File: config.mk
export PLATFORM = asap7
export DESIGN_NAME = shift_arbiter
export DESIGN_NICKNAME = d
export VERILOG_FILES = /design/src/rtl/shift_arbiter.sv
export SDC_FILE = /design/constraint.sdc
export NUM_CORES = 1
export LEC_CHECK = 0
export BUFFER_PORTS_ARGS = -buffer_cell BUFx2_ASAP7_75t_R
export CORE_UTILIZATION = 49
export CORNER = WC
export CTS_CLUSTER_DIAMETER = 30
export CTS_CLUSTER_SIZE = 20
export DETAILED_ROUTE_END_ITERATION = 8
export GPL_TIMING_DRIVEN = 0
export PLACE_DENSITY_LB_ADDON = 0.1
export SETUP_SLACK_MARGIN = 5.0
export SYNTH_ARGS = -nofsm -noshare
export SYNTH_HDL_FRONTEND = slang
export SYNTH_SLANG_ARGS = --single-unit
File: constraint.sdc
# times in ps, capacitances in fF
create_clock -name clk -period 310 [get_ports clk]
set_clock_uncertainty 15 [all_clocks]
set_input_delay 31 -clock clk [delete_from_list [all_inputs] [get_ports clk]]
set_output_delay 31 -clock clk [all_outputs]
set_load 5 [all_outputs]
File: src/rtl/shift_arbiter.sv
// shift_arbiter: round-robin sharing of one 6-bit arithmetic right shifter
// between two ALU requesters, with latched operands and a registered result.

// Shared 6-bit arithmetic right shifter (combinational).
module shift_unit (
  input  logic [5:0] a,
  input  logic [5:0] b,
  output logic [5:0] y_c
);

  // Out-of-range amounts (b >= 8) saturate to pure sign fill.
  always_comb begin
    y_c = '0;
    if (|b[5:3]) begin
      y_c = {6{a[5]}};
    end else begin
      y_c = 6'($signed(a) >>> b[2:0]);
    end
  end

endmodule

module shift_arbiter (
  input  logic       clk,
  input  logic       rst,
  input  logic       req0,
  input  logic [5:0] a0,
  input  logic [5:0] b0,
  input  logic       req1,
  input  logic [5:0] a1,
  input  logic [5:0] b1,
  output logic       gnt0,
  output logic       gnt1,
  output logic       done0,
  output logic       done1,
  output logic [5:0] result,
  output logic       busy
);

  localparam int unsigned W = 6;

  typedef enum logic [1:0] {
    IDLE = 2'd0,
    BUSY = 2'd1,
    RESP = 2'd2
  } state_t;

  state_t         state, nxt_state;
  logic           owner, nxt_owner;
  logic           last, nxt_last;
  logic [W-1:0]   op_a, nxt_op_a;
  logic [W-1:0]   op_b, nxt_op_b;
  logic [W-1:0]   nxt_result;
  logic           nxt_gnt0, nxt_gnt1, nxt_done0, nxt_done1, nxt_busy;
  logic           win;
  logic [W-1:0]   shift_y_c;

  shift_unit u_shift (
    .a   (op_a),
    .b   (op_b),
    .y_c (shift_y_c)
  );

  // State, operand latches and registered outputs.
  always_ff @(posedge clk) begin
    if (rst) begin
      state  <= IDLE;
      owner  <= 1'b0;
      last   <= 1'b1;
      op_a   <= '0;
      op_b   <= '0;
      result <= '0;
      gnt0   <= 1'b0;
      gnt1   <= 1'b0;
      done0  <= 1'b0;
      done1  <= 1'b0;
      busy   <= 1'b0;
    end else begin
      state  <= nxt_state;
      owner  <= nxt_owner;
      last   <= nxt_last;
      op_a   <= nxt_op_a;
      op_b   <= nxt_op_b;
      result <= nxt_result;
      gnt0   <= nxt_gnt0;
      gnt1   <= nxt_gnt1;
      done0  <= nxt_done0;
      done1  <= nxt_done1;
      busy   <= nxt_busy;
    end
  end

  // Next-state, arbitration and output decode from the next state/owner.
  always_comb begin
    nxt_state  = state;
    nxt_owner  = owner;
    nxt_last   = last;
    nxt_op_a   = op_a;
    nxt_op_b   = op_b;
    nxt_result = result;
    win        = 1'b0;

    unique case (state)
      IDLE: begin
        if (req0 || req1) begin
          // On a tie the requester not served last wins.
          win       = (req0 && req1) ? ~last : req1;
          nxt_owner = win;
          nxt_last  = win;
          nxt_op_a  = win ? a1 : a0;
          nxt_op_b  = win ? b1 : b0;
          nxt_state = BUSY;
        end
      end
      BUSY: begin
        nxt_result = shift_y_c;
        nxt_state  = RESP;
      end
      RESP: begin
        nxt_state = IDLE;
      end
      default: begin
        nxt_state = IDLE;
      end
    endcase

    nxt_busy  = (nxt_state != IDLE);
    nxt_gnt0  = nxt_busy && !nxt_owner;
    nxt_gnt1  = nxt_busy && nxt_owner;
    nxt_done0 = (nxt_state == RESP) && !nxt_owner;
    nxt_done1 = (nxt_state == RESP) && nxt_owner;
  end

endmodule

==> results.py, run 1 <==
metrics = {
    "run_status": {
        "status": "complete, but fails checks",
        "violations": "negative setup slack",
    },
    "logic_synthesis": {
        "synth-compound-area-share_pct": 25.1,
        "ys_seq_area_share_pct": 36.6,
        "synth_xor_area_share_pct": 0,
        "syn_nets": 207,
        "synth_fa_ha_area_share_pct": 0,
        "ys_warn_count": 1,
        "syn_area_sq_um": 21.5,
        "synth_comb_area_leader": "compound AO/OA/AOI/OAI gates",
        "netlist_instances": 179,
        "synthSimpleGateAreaFrac_pct": 22.7,
        "yosysUniqueCellTypes": 21,
        "synth_seq_cells": 27,
        "syn_area_per_cell_sq_um": 0.120,
    },
    "clocking": {
        "htreeDepth": 1,
        "root_buffer": "BUFx2",
        "clkLatencyLatePin_ps": 78,
        "numCtsBuffers": 3,
        "path_clk_slew_ps": 74,
        "cts_sinks": 27,
        "cts_tree": "built",
        "cts.path.max_buffers": 2,
    },
    "hold_path": {
        "min_path_cells": 3,
        "min_path_type": "in2reg",
    },
    "sta": {
        "min_period_ps": 335,
        "fin_ws_ps": -25.5,
        "finalSetupTns_ps": -256,
        "maxSlewViolCount": 0,
        "clock.fmax_ghz": 2.98,
        "hold_viol": 0,
        "period_share_pct": 108,
        "tightest_slew_ps": 106,
        "rsz0062_at_grt": "true",
        "relSlewSlack_pct": 67.0,
        "setup_violations": 16,
    },
    "final_layout": {
        "area_growth_syn_to_layout_pct": 28.9,
        "nNetsFinal": 256,
        "diodes": 0,
        "mostFrequentLayoutCells": "BUFx2 (54), DFFHQNx1 (27), INVx1 (21)",
        "drive_gt1_share_pct": 57.3,
        "nFillCells": 228,
        "final_common_cell": "BUFx2",
        "final_area_sq_um": 27.7,
    },
    "critical_path": {
        "crit_arrival_ps": 378,
        "r2r_slack_ps": -25,
        "reg2reg_depth": 5,
        "cp-start-kind": "register",
        "path_max_fanout": 6,
        "path_class": "reg2reg",
        "crit_required_ps": 352,
        "crit_path_end_kind": "register",
    },
    "routing": {
        "wl_m4_um": 29,
        "wl_per_cell_um": 1.46,
        "route.detailed.drc": 0,
        "via_count": 1558,
        "drtPass1Iterations": 2,
        "finalWirelength_um": 402,
        "drt_iter0_drc": 17,
        "antenna_left": 0,
        "via_per_inst": 5.67,
        "wl_m2_um": 159,
        "wl_m3_um": 198,
    },
    "power_and_ir_drop": {
        "p_clk_share_pct": 24.8,
        "combPwrFrac_pct": 34.1,
        "power.internal_mw": 0.170,
        "ir_drop_v": 0.00260,
        "seqPwrFrac_pct": 41.1,
        "p_per_area_mw_per_mm2": 8560,
        "p_leak_nw": 349,
        "power_switching_mw": 0.0667,
        "swShare_pct": 28.1,
    },
    "placed_design": {
        "gp_congestion": 0.486,
        "dpl-instance-area_sq_um": 25.7,
        "dp_hpwl_um": 308,
        "dp_slack_ps": -48.9,
        "port_buffers": 37,
    },
    "die": {
        "die_h_um": 8.63,
        "fp-row-count": 24,
        "io_pins": 39,
        "start_util_pct": 50.4,
        "fp.dieW_um": 8.63,
        "core_area_sq_um": 42.7,
        "die_area_sq_um": 74.4,
    },
    "global_routing": {
        "m3_usage_pct": 13.6,
        "grtUsagem4_pct": 2.67,
        "grt_pass1_vias": 1574,
        "grt-busiest-layer": "M2",
        "grt_pass1_wl_um": 666,
        "gr-usage-m2_pct": 14.3,
        "grt_start_max_net_pins": 17,
        "gr-total-overflow": 0,
        "grt_use_total_pct": 6.77,
    },
    "job": {
        "drv_cap": 0,
    },
}
final cells by class:
type / count / area, sq um / share of cell area, %
buffer: 11 / 1.21 / 4.36
clock buffer: 4 / 0.656 / 2.36
inverter: 25 / 1.15 / 4.15
multi-input combinational: 103 / 11.0 / 39.6
sequential: 27 / 7.87 / 28.4
tap: 48 / 1.40 / 5.04
timing repair buffer: 57 / 4.46 / 16.1
registers in the layout, summed over array words and instances, names as in the netlist:
| signal | cells |
|---|---|
| op_a | 6 |
| op_b | 6 |
| result | 6 |
| state | 2 |
| busy | 1 |
| done0 | 1 |
| done1 | 1 |
| gnt0 | 1 |
| gnt1 | 1 |
| last | 1 |
| owner | 1 |
worst max-delay path, cell delays in order, from the launching register on:
cell      delay, ps
DFFHQNx1         99
AND3x4           54
AND2x4           35
AO21x1           34
OA211x2          55
AOI211x1         22
synthesized netlist by cell type:
master,instances,area [sq um]
AND3x1,3,0.262
NAND3x1,1,0.160
AND2x2,27,2.36
OR3x1,7,0.612
BUFx2,15,1.09
DFFHQNx1,27,7.87
AOI211x1,3,0.525
INVx1,23,1.01
NAND2x1,13,1.14
NOR2x1,2,0.175
INVx2,2,0.117
OAI21x1,4,0.467
AOI221x1,1,0.204
BUFx3,3,0.262
AO32x1,2,0.233
AOI21x1,1,0.117
OA211x2,19,2.22
OA21x2,5,0.510
OR2x2,2,0.175
AO21x1,13,1.14
BUFx6f,6,0.875
per-layer routing:
layer	up-vias	share of wire (%)
M1	670	-
M4	15	7.2
M6	0	0
M3	61	49
M2	812	40
M7	-	0
M5	0	3.5
power groups by stage:
stage	clock [mW]	sequential, mW	combinational, mW
detailed placement	0	0.101	0.0742
global placement	0	0.101	0.0732
CTS	0.0590	0.0973	0.0743
floorplan	0	0.100	0.0617
global route	0.0609	0.0981	0.0847
finish	0.0588	0.0975	0.0811
final timing paths:
kind	to	startpoint
worst max-delay path	result[4]$_SDFFE_PP0P_	op_b[3]$_SDFFE_PP0P_
worst min-delay path	op_b[3]$_SDFFE_PP0P_	b0[3]
worst max register to register	result[4]$_SDFFE_PP0P_	op_b[3]$_SDFFE_PP0P_
worst min register to register	result[3]$_SDFFE_PP0P_	result[3]$_SDFFE_PP0P_
metrics by stage:
stage,std cells,hold slack (ps),power (mW),utilization [%]
final,275,3.31,0.237,65.0
after global routing,275,0.321,0.244,65.0
after CTS,267,2.56,0.231,62.3
after detailed placement,264,55.5,0.175,60.3
after global placement,264,54.0,0.174,60.3
after floorplan,179,48.2,0.162,-
cells by family after synthesis:
logic type / count (synthesis)
AND/OR/NAND/NOR: 55
AO/OA/AOI/OAI: 48
flip-flops: 27
buffers and inverters: 49
repair_timing:
| action | CTS | global route |
|---|---|---|
| hold buffers | 3 | 0 |
| pin swaps | 14 | 14 |
| resized for setup | 11 | 11 |
| gates cloned | 1 | 0 |
| hold endpoints to repair | 8 | 0 |
| setup buffers | 8 | 8 |
| setup endpoints to repair | 21 | 20 |
Note: power is estimated with default switching activity, not from simulation.
==> run 2, diff against run 1 <==
--- a/config.mk
+++ b/config.mk
@@ -6,8 +6,9 @@
 export NUM_CORES = 1
 export LEC_CHECK = 0
 export BUFFER_PORTS_ARGS = -buffer_cell BUFx2_ASAP7_75t_R
-export CORE_UTILIZATION = 49
+export CORE_UTILIZATION = 50
 export CORNER = WC
+export CTS_BUF_LIST = BUFx8_ASAP7_75t_R
 export CTS_CLUSTER_DIAMETER = 30
 export CTS_CLUSTER_SIZE = 20
 export DETAILED_ROUTE_END_ITERATION = 8
==> results.py, run 2 (same netlist as run 1, synthesis figures left out) <==
metrics = {
    "placed_design": {
        "dpl-instance-area_sq_um": 25.7,
        "dp_slack_ps": -48.2,
        "port_buffers": 37,
        "dp_hpwl_um": 313,
        "gp_congestion": 0.491,
    },
    "die": {
        "die_h_um": 8.56,
        "io_pins": 39,
        "start_util_pct": 50.8,
        "fp.dieW_um": 8.56,
        "core_area_sq_um": 42.3,
        "fp-row-count": 24,
        "die_area_sq_um": 73.3,
    },
    "final_layout": {
        "final_common_cell": "BUFx2",
        "multi_input_area_sq_um": 10.8,
        "reg_top3": "op_a (6), op_b (6), result (6)",
        "ff_latch_area_sq_um": 7.87,
        "mostFrequentLayoutCells": "BUFx2 (48), DFFHQNx1 (27), AND2x2 (21)",
        "nFillCells": 237,
        "nNetsFinal": 257,
        "area_growth_syn_to_layout_pct": 29.1,
        "drive_gt1_share_pct": 59.2,
        "diodes": 0,
        "final_area_sq_um": 27.8,
    },
    "clocking": {
        "clkLatencyLatePin_ps": 66,
        "path_clk_slew_ps": 28,
        "root_buffer": "BUFx8",
        "numCtsBuffers": 3,
        "cts_sinks": 27,
        "htreeDepth": 1,
        "cts_tree": "built",
        "cts.path.max_buffers": 2,
    },
    "global_routing": {
        "gr-total-overflow": 0,
        "grt_use_total_pct": 7.15,
        "grt_pass1_wl_um": 692,
        "grt_pass1_vias": 1673,
        "grt_start_max_net_pins": 17,
    },
    "job": {
        "drv_cap": 0,
    },
    "sta": {
        "hold_viol": 0,
        "whs_ps": 4.87,
        "min_period_ps": 331,
        "setup_violations": 14,
        "period_share_pct": 107,
        "relSlewSlack_pct": 80.1,
        "finalSetupTns_ps": -189,
        "clock.fmax_ghz": 3.02,
        "rsz0062_at_grt": "true",
        "maxSlewViolCount": 0,
        "tightest_slew_ps": 63.6,
        "fin_ws_ps": -20.7,
    },
    "critical_path": {
        "cpMaxStageDelayCell": "DFFHQNx1",
        "slowest_delay_ps": 89,
        "path_max_fanout": 5,
        "path_buf_inv": 2,
        "path_class": "reg2reg",
        "cp-start-kind": "register",
        "cpLargestDelayFamily": "flip-flops",
        "crit_path_end_kind": "register",
        "crit_required_ps": 357,
        "crit_arrival_ps": 377,
        "path_cells": "BUFx3 -> OAI21x1 -> BUFx6f -> AND2x4 -> OR3x1 -> OA211x2",
    },
    "routing": {
        "antenna_left": 0,
        "drt_iter0_drc": 40,
        "drtPass1Iterations": 2,
        "wl_per_cell_um": 1.48,
        "via_per_inst": 5.79,
        "via_count": 1597,
        "route.detailed.drc": 0,
        "finalWirelength_um": 408,
    },
    "hold_path": {
        "min_path_type": "in2reg",
    },
    "power_and_ir_drop": {
        "p_leak_nw": 347,
        "p_per_area_mw_per_mm2": 8410,
        "ir_drop_v": 0.00243,
    },
    "run_status": {
        "violations": "negative setup slack",
        "status": "complete, but fails checks",
    },
}
## run 2: cell types whose count changed in the layout (fill, tap and decap cells not counted), moves of 3 or more
| cell | delta |
|---|---|
| AND2x2 | +4 |
| BUFx2 | -6 |
| AND2x4 | -4 |
| BUFx8 | +3 |
## run 2: final timing paths
kind	slack [ps]	to	cells past startpoint	from
worst max-delay path	-21	op_a[5]$_SDFFE_PP0P_	6	last$_SDFFE_PP1P_
worst min-delay path	5	gnt1$_SDFF_PP0_	3	rst
worst max register to register	-21	op_a[5]$_SDFFE_PP0P_	6	last$_SDFFE_PP1P_
worst min register to register	72	result[3]$_SDFFE_PP0P_	1	result[3]$_SDFFE_PP0P_
## run 2: per-stage QoR
stage | power, mW | instances | utilization, %
2_1_floorplan | 0.162 | 179 | -
3_3_place_gp | 0.174 | 264 | 60.8
3_5_place_dp | 0.175 | 264 | 60.8
4_1_cts | 0.231 | 273 | 64.6
5_1_grt | 0.240 | 276 | 65.6
6_report | 0.233 | 276 | 65.6
## run 2: routing by layer
metal	part of all wire (%)	vias up	GRT usage (%)	wire, um
M1	-	672	-	-
M4	7.6	18	3.02	31
M5	3.4	0	2.47	14
M7	0	-	0	0
M6	0	0	0	0
M3	51	68	15.8	208
M2	38	839	13.2	153
## run 2: what timing repair did
| item | in CTS | in global routing |
|---|---|---|
| hold buffers | 1 | 0 |
| setup buffers | 16 | 3 |
| hold endpoints to repair | 8 | 0 |
| pin swaps | 26 | 14 |
| endpoints found under the setup margin | 21 | 20 |
| cloned | 2 | 0 |
| gates resized for setup | 21 | 5 |
## run 2: final cells by class
class / instances / area share, %
Buffer: 10 / 4.09
Clock buffer: 3 / 1.89
Clock inverter: 1 / 0.315
Inverter: 25 / 4.30
Multi-Input combinational cell: 103 / 38.8
Sequential cell: 27 / 28.3
Tap cell: 48 / 5.04
Timing Repair Buffer: 59 / 17.2
## run 2: where the power goes
group	internal (mW)	switching [mW]
Combinational	0.0452	0.0365
Sequential	0.0927	0.00526
Clock	0.0272	0.0263
Total	0.165	0.0680
## run 2: worst min-delay path: cells and delay by family
kind	cells	cell delay, ps
compound gates	1	21
buf+inv	2	55
==> run 3, diff against run 2 <==
--- a/config.mk
+++ b/config.mk
@@ -13,7 +13,8 @@
 export CTS_CLUSTER_SIZE = 20
 export DETAILED_ROUTE_END_ITERATION = 8
 export GPL_TIMING_DRIVEN = 0
-export PLACE_DENSITY_LB_ADDON = 0.1
+export MAX_ROUTING_LAYER = M5
+export PLACE_DENSITY = 0.87
 export SETUP_SLACK_MARGIN = 5.0
 export SYNTH_ARGS = -nofsm -noshare
 export SYNTH_HDL_FRONTEND = slang
==> results.py, run 3 (same netlist as run 1, synthesis figures left out) <==
metrics = {
    "critical_path": {
        "crit_path_end_kind": "register",
        "cp-start-kind": "register",
        "crit_required_ps": 345,
        "path_max_fanout": 5,
        "crit_arrival_ps": 367,
        "r2r_slack_ps": -21,
        "path_class": "reg2reg",
        "reg2reg_depth": 6,
    },
    "global_routing": {
        "grt_pass1_wl_um": 624,
        "grt_start_max_net_pins": 15,
        "gr-total-overflow": 0,
        "grt_use_total_pct": 8.44,
        "grt_pass1_vias": 1474,
    },
    "placed_design": {
        "gp_congestion": 0.520,
        "port_buffers": 37,
        "dp_cells": 264,
        "dp_hpwl_um": 280,
    },
    "sta": {
        "relSlewSlack_pct": 68.2,
        "min_period_ps": 331,
        "hold_viol": 0,
        "clock.fmax_ghz": 3.02,
        "tightest_slew_ps": 102,
        "whs_ps": 5.56,
        "finalSetupTns_ps": -156,
        "fin_ws_ps": -21.1,
        "period_share_pct": 107,
        "maxSlewViolCount": 0,
        "setup_violations": 13,
        "rsz0062_at_grt": "true",
    },
    "power_and_ir_drop": {
        "swShare_pct": 28.3,
        "p_clk_share_pct": 22.1,
        "combPwrFrac_pct": 34.7,
        "p_leak_nw": 339,
        "power_switching_mw": 0.0643,
        "power.internal_mw": 0.162,
        "seqPwrFrac_pct": 43.1,
        "ir_drop_v": 0.00234,
        "p_per_area_mw_per_mm2": 8320,
        "total_power_mw": 0.227,
    },
    "clocking": {
        "clkLatencyLatePin_ps": 65,
        "path_clk_slew_ps": 26,
        "cts_tree": "built",
        "numCtsBuffers": 3,
        "htreeDepth": 1,
        "cts.path.max_buffers": 2,
        "root_buffer": "BUFx8",
        "cts_sinks": 27,
    },
    "die": {
        "die_area_sq_um": 73.3,
        "start_util_pct": 50.8,
        "core_area_sq_um": 42.3,
        "die_h_um": 8.56,
        "fp.dieW_um": 8.56,
        "fp-row-count": 24,
        "io_pins": 39,
    },
    "routing": {
        "route.detailed.drc": 0,
        "drt_iter0_drc": 27,
        "via_count": 1530,
        "antenna_left": 0,
        "finalWirelength_um": 374,
        "wl_per_cell_um": 1.39,
        "drtPass1Iterations": 4,
        "via_per_inst": 5.67,
    },
    "run_status": {
        "violations": "negative setup slack",
        "status": "complete, but fails checks",
    },
    "final_layout": {
        "drive_gt1_share_pct": 56.3,
        "final_cells": 270,
        "mostFrequentLayoutCells": "BUFx2 (45), DFFHQNx1 (27), INVx1 (22)",
        "area_growth_syn_to_layout_pct": 26.8,
        "final_common_cell": "BUFx2",
        "nNetsFinal": 251,
        "utilization_pct": 64.4,
        "reg_top3": "op_a (6), op_b (6), result (6)",
        "diodes": 0,
    },
    "job": {
        "drv_cap": 0,
    },
    "hold_path": {
        "min_path_type": "in2reg",
        "min_path_cells": 3,
    },
}
[run 3: cell count changes in the layout (fill, tap and decap cells not counted), sizes merged]
cell and change:
BUF -6
[run 3: through the flow]
stage          instance area, sq um  worst slack (ps)
2_1_floorplan                  21.7             -31.2
3_3_place_gp                   25.7             -44.3
3_5_place_dp                   25.7             -44.6
4_1_cts                        27.0             -20.5
5_1_grt                        27.3             -33.1
6_report                       27.3             -21.1
[run 3: layout make-up]
class                      count  area, sq um
inverter                      25         1.17
sequential                    27         7.87
tap                           48         1.40
clock buffer                   3        0.525
buffer                        10         1.14
multi-input combinational    103         10.9
timing repair buffer          53         4.24
fill                         205         15.1
clock inverter                 1       0.0437
[run 3: routing by layer]
layer  track usage (%)  wire (um)  vias to the layer above
M2                14.2        157                      775
M7                   -          0                        -
M3                13.3        178                       78
M4                1.48         24                       17
M1                   -          -                      660
M5                2.36         13                        0
M6                   -          0                        0
[run 3: critical path, stage by stage, from the launching register on]
cell and delay (ps):
DFFHQNx1 89, BUFx3 37, OAI21x1 32, BUFx3 43, OR2x2 30, OA21x2 38, AND2x2 31
[run 3: final timing paths]
| check | endpoint | start |
|---|---|---|
| setup / recovery | gnt0$_SDFF_PP0_ | last$_SDFFE_PP1P_ |
| hold / removal | gnt1$_SDFF_PP0_ | rst |
| setup reg to reg | gnt0$_SDFF_PP0_ | last$_SDFFE_PP1P_ |
| hold reg to reg | result[4]$_SDFFE_PP0P_ | result[4]$_SDFFE_PP0P_ |
[run 3: power by group through the flow]
stage | clock [mW] | sequential, mW | combinational, mW
3_5_place_dp | 0 | 0.101 | 0.0737
5_1_grt | 0.0530 | 0.0983 | 0.0826
3_3_place_gp | 0 | 0.101 | 0.0729
2_1_floorplan | 0 | 0.100 | 0.0617
6_report | 0.0502 | 0.0979 | 0.0789
4_1_cts | 0.0505 | 0.0978 | 0.0776
[run 3: what timing repair did]
action / in CTS / in global routing
setup buffers: 13 / 0
hold buffers: 1 / 0
gates cloned: 2 / 0
pin swaps: 21 / 19
setup endpoints to repair: 21 / 20
resized for setup: 20 / 5
endpoints found under the hold margin: 8 / 0
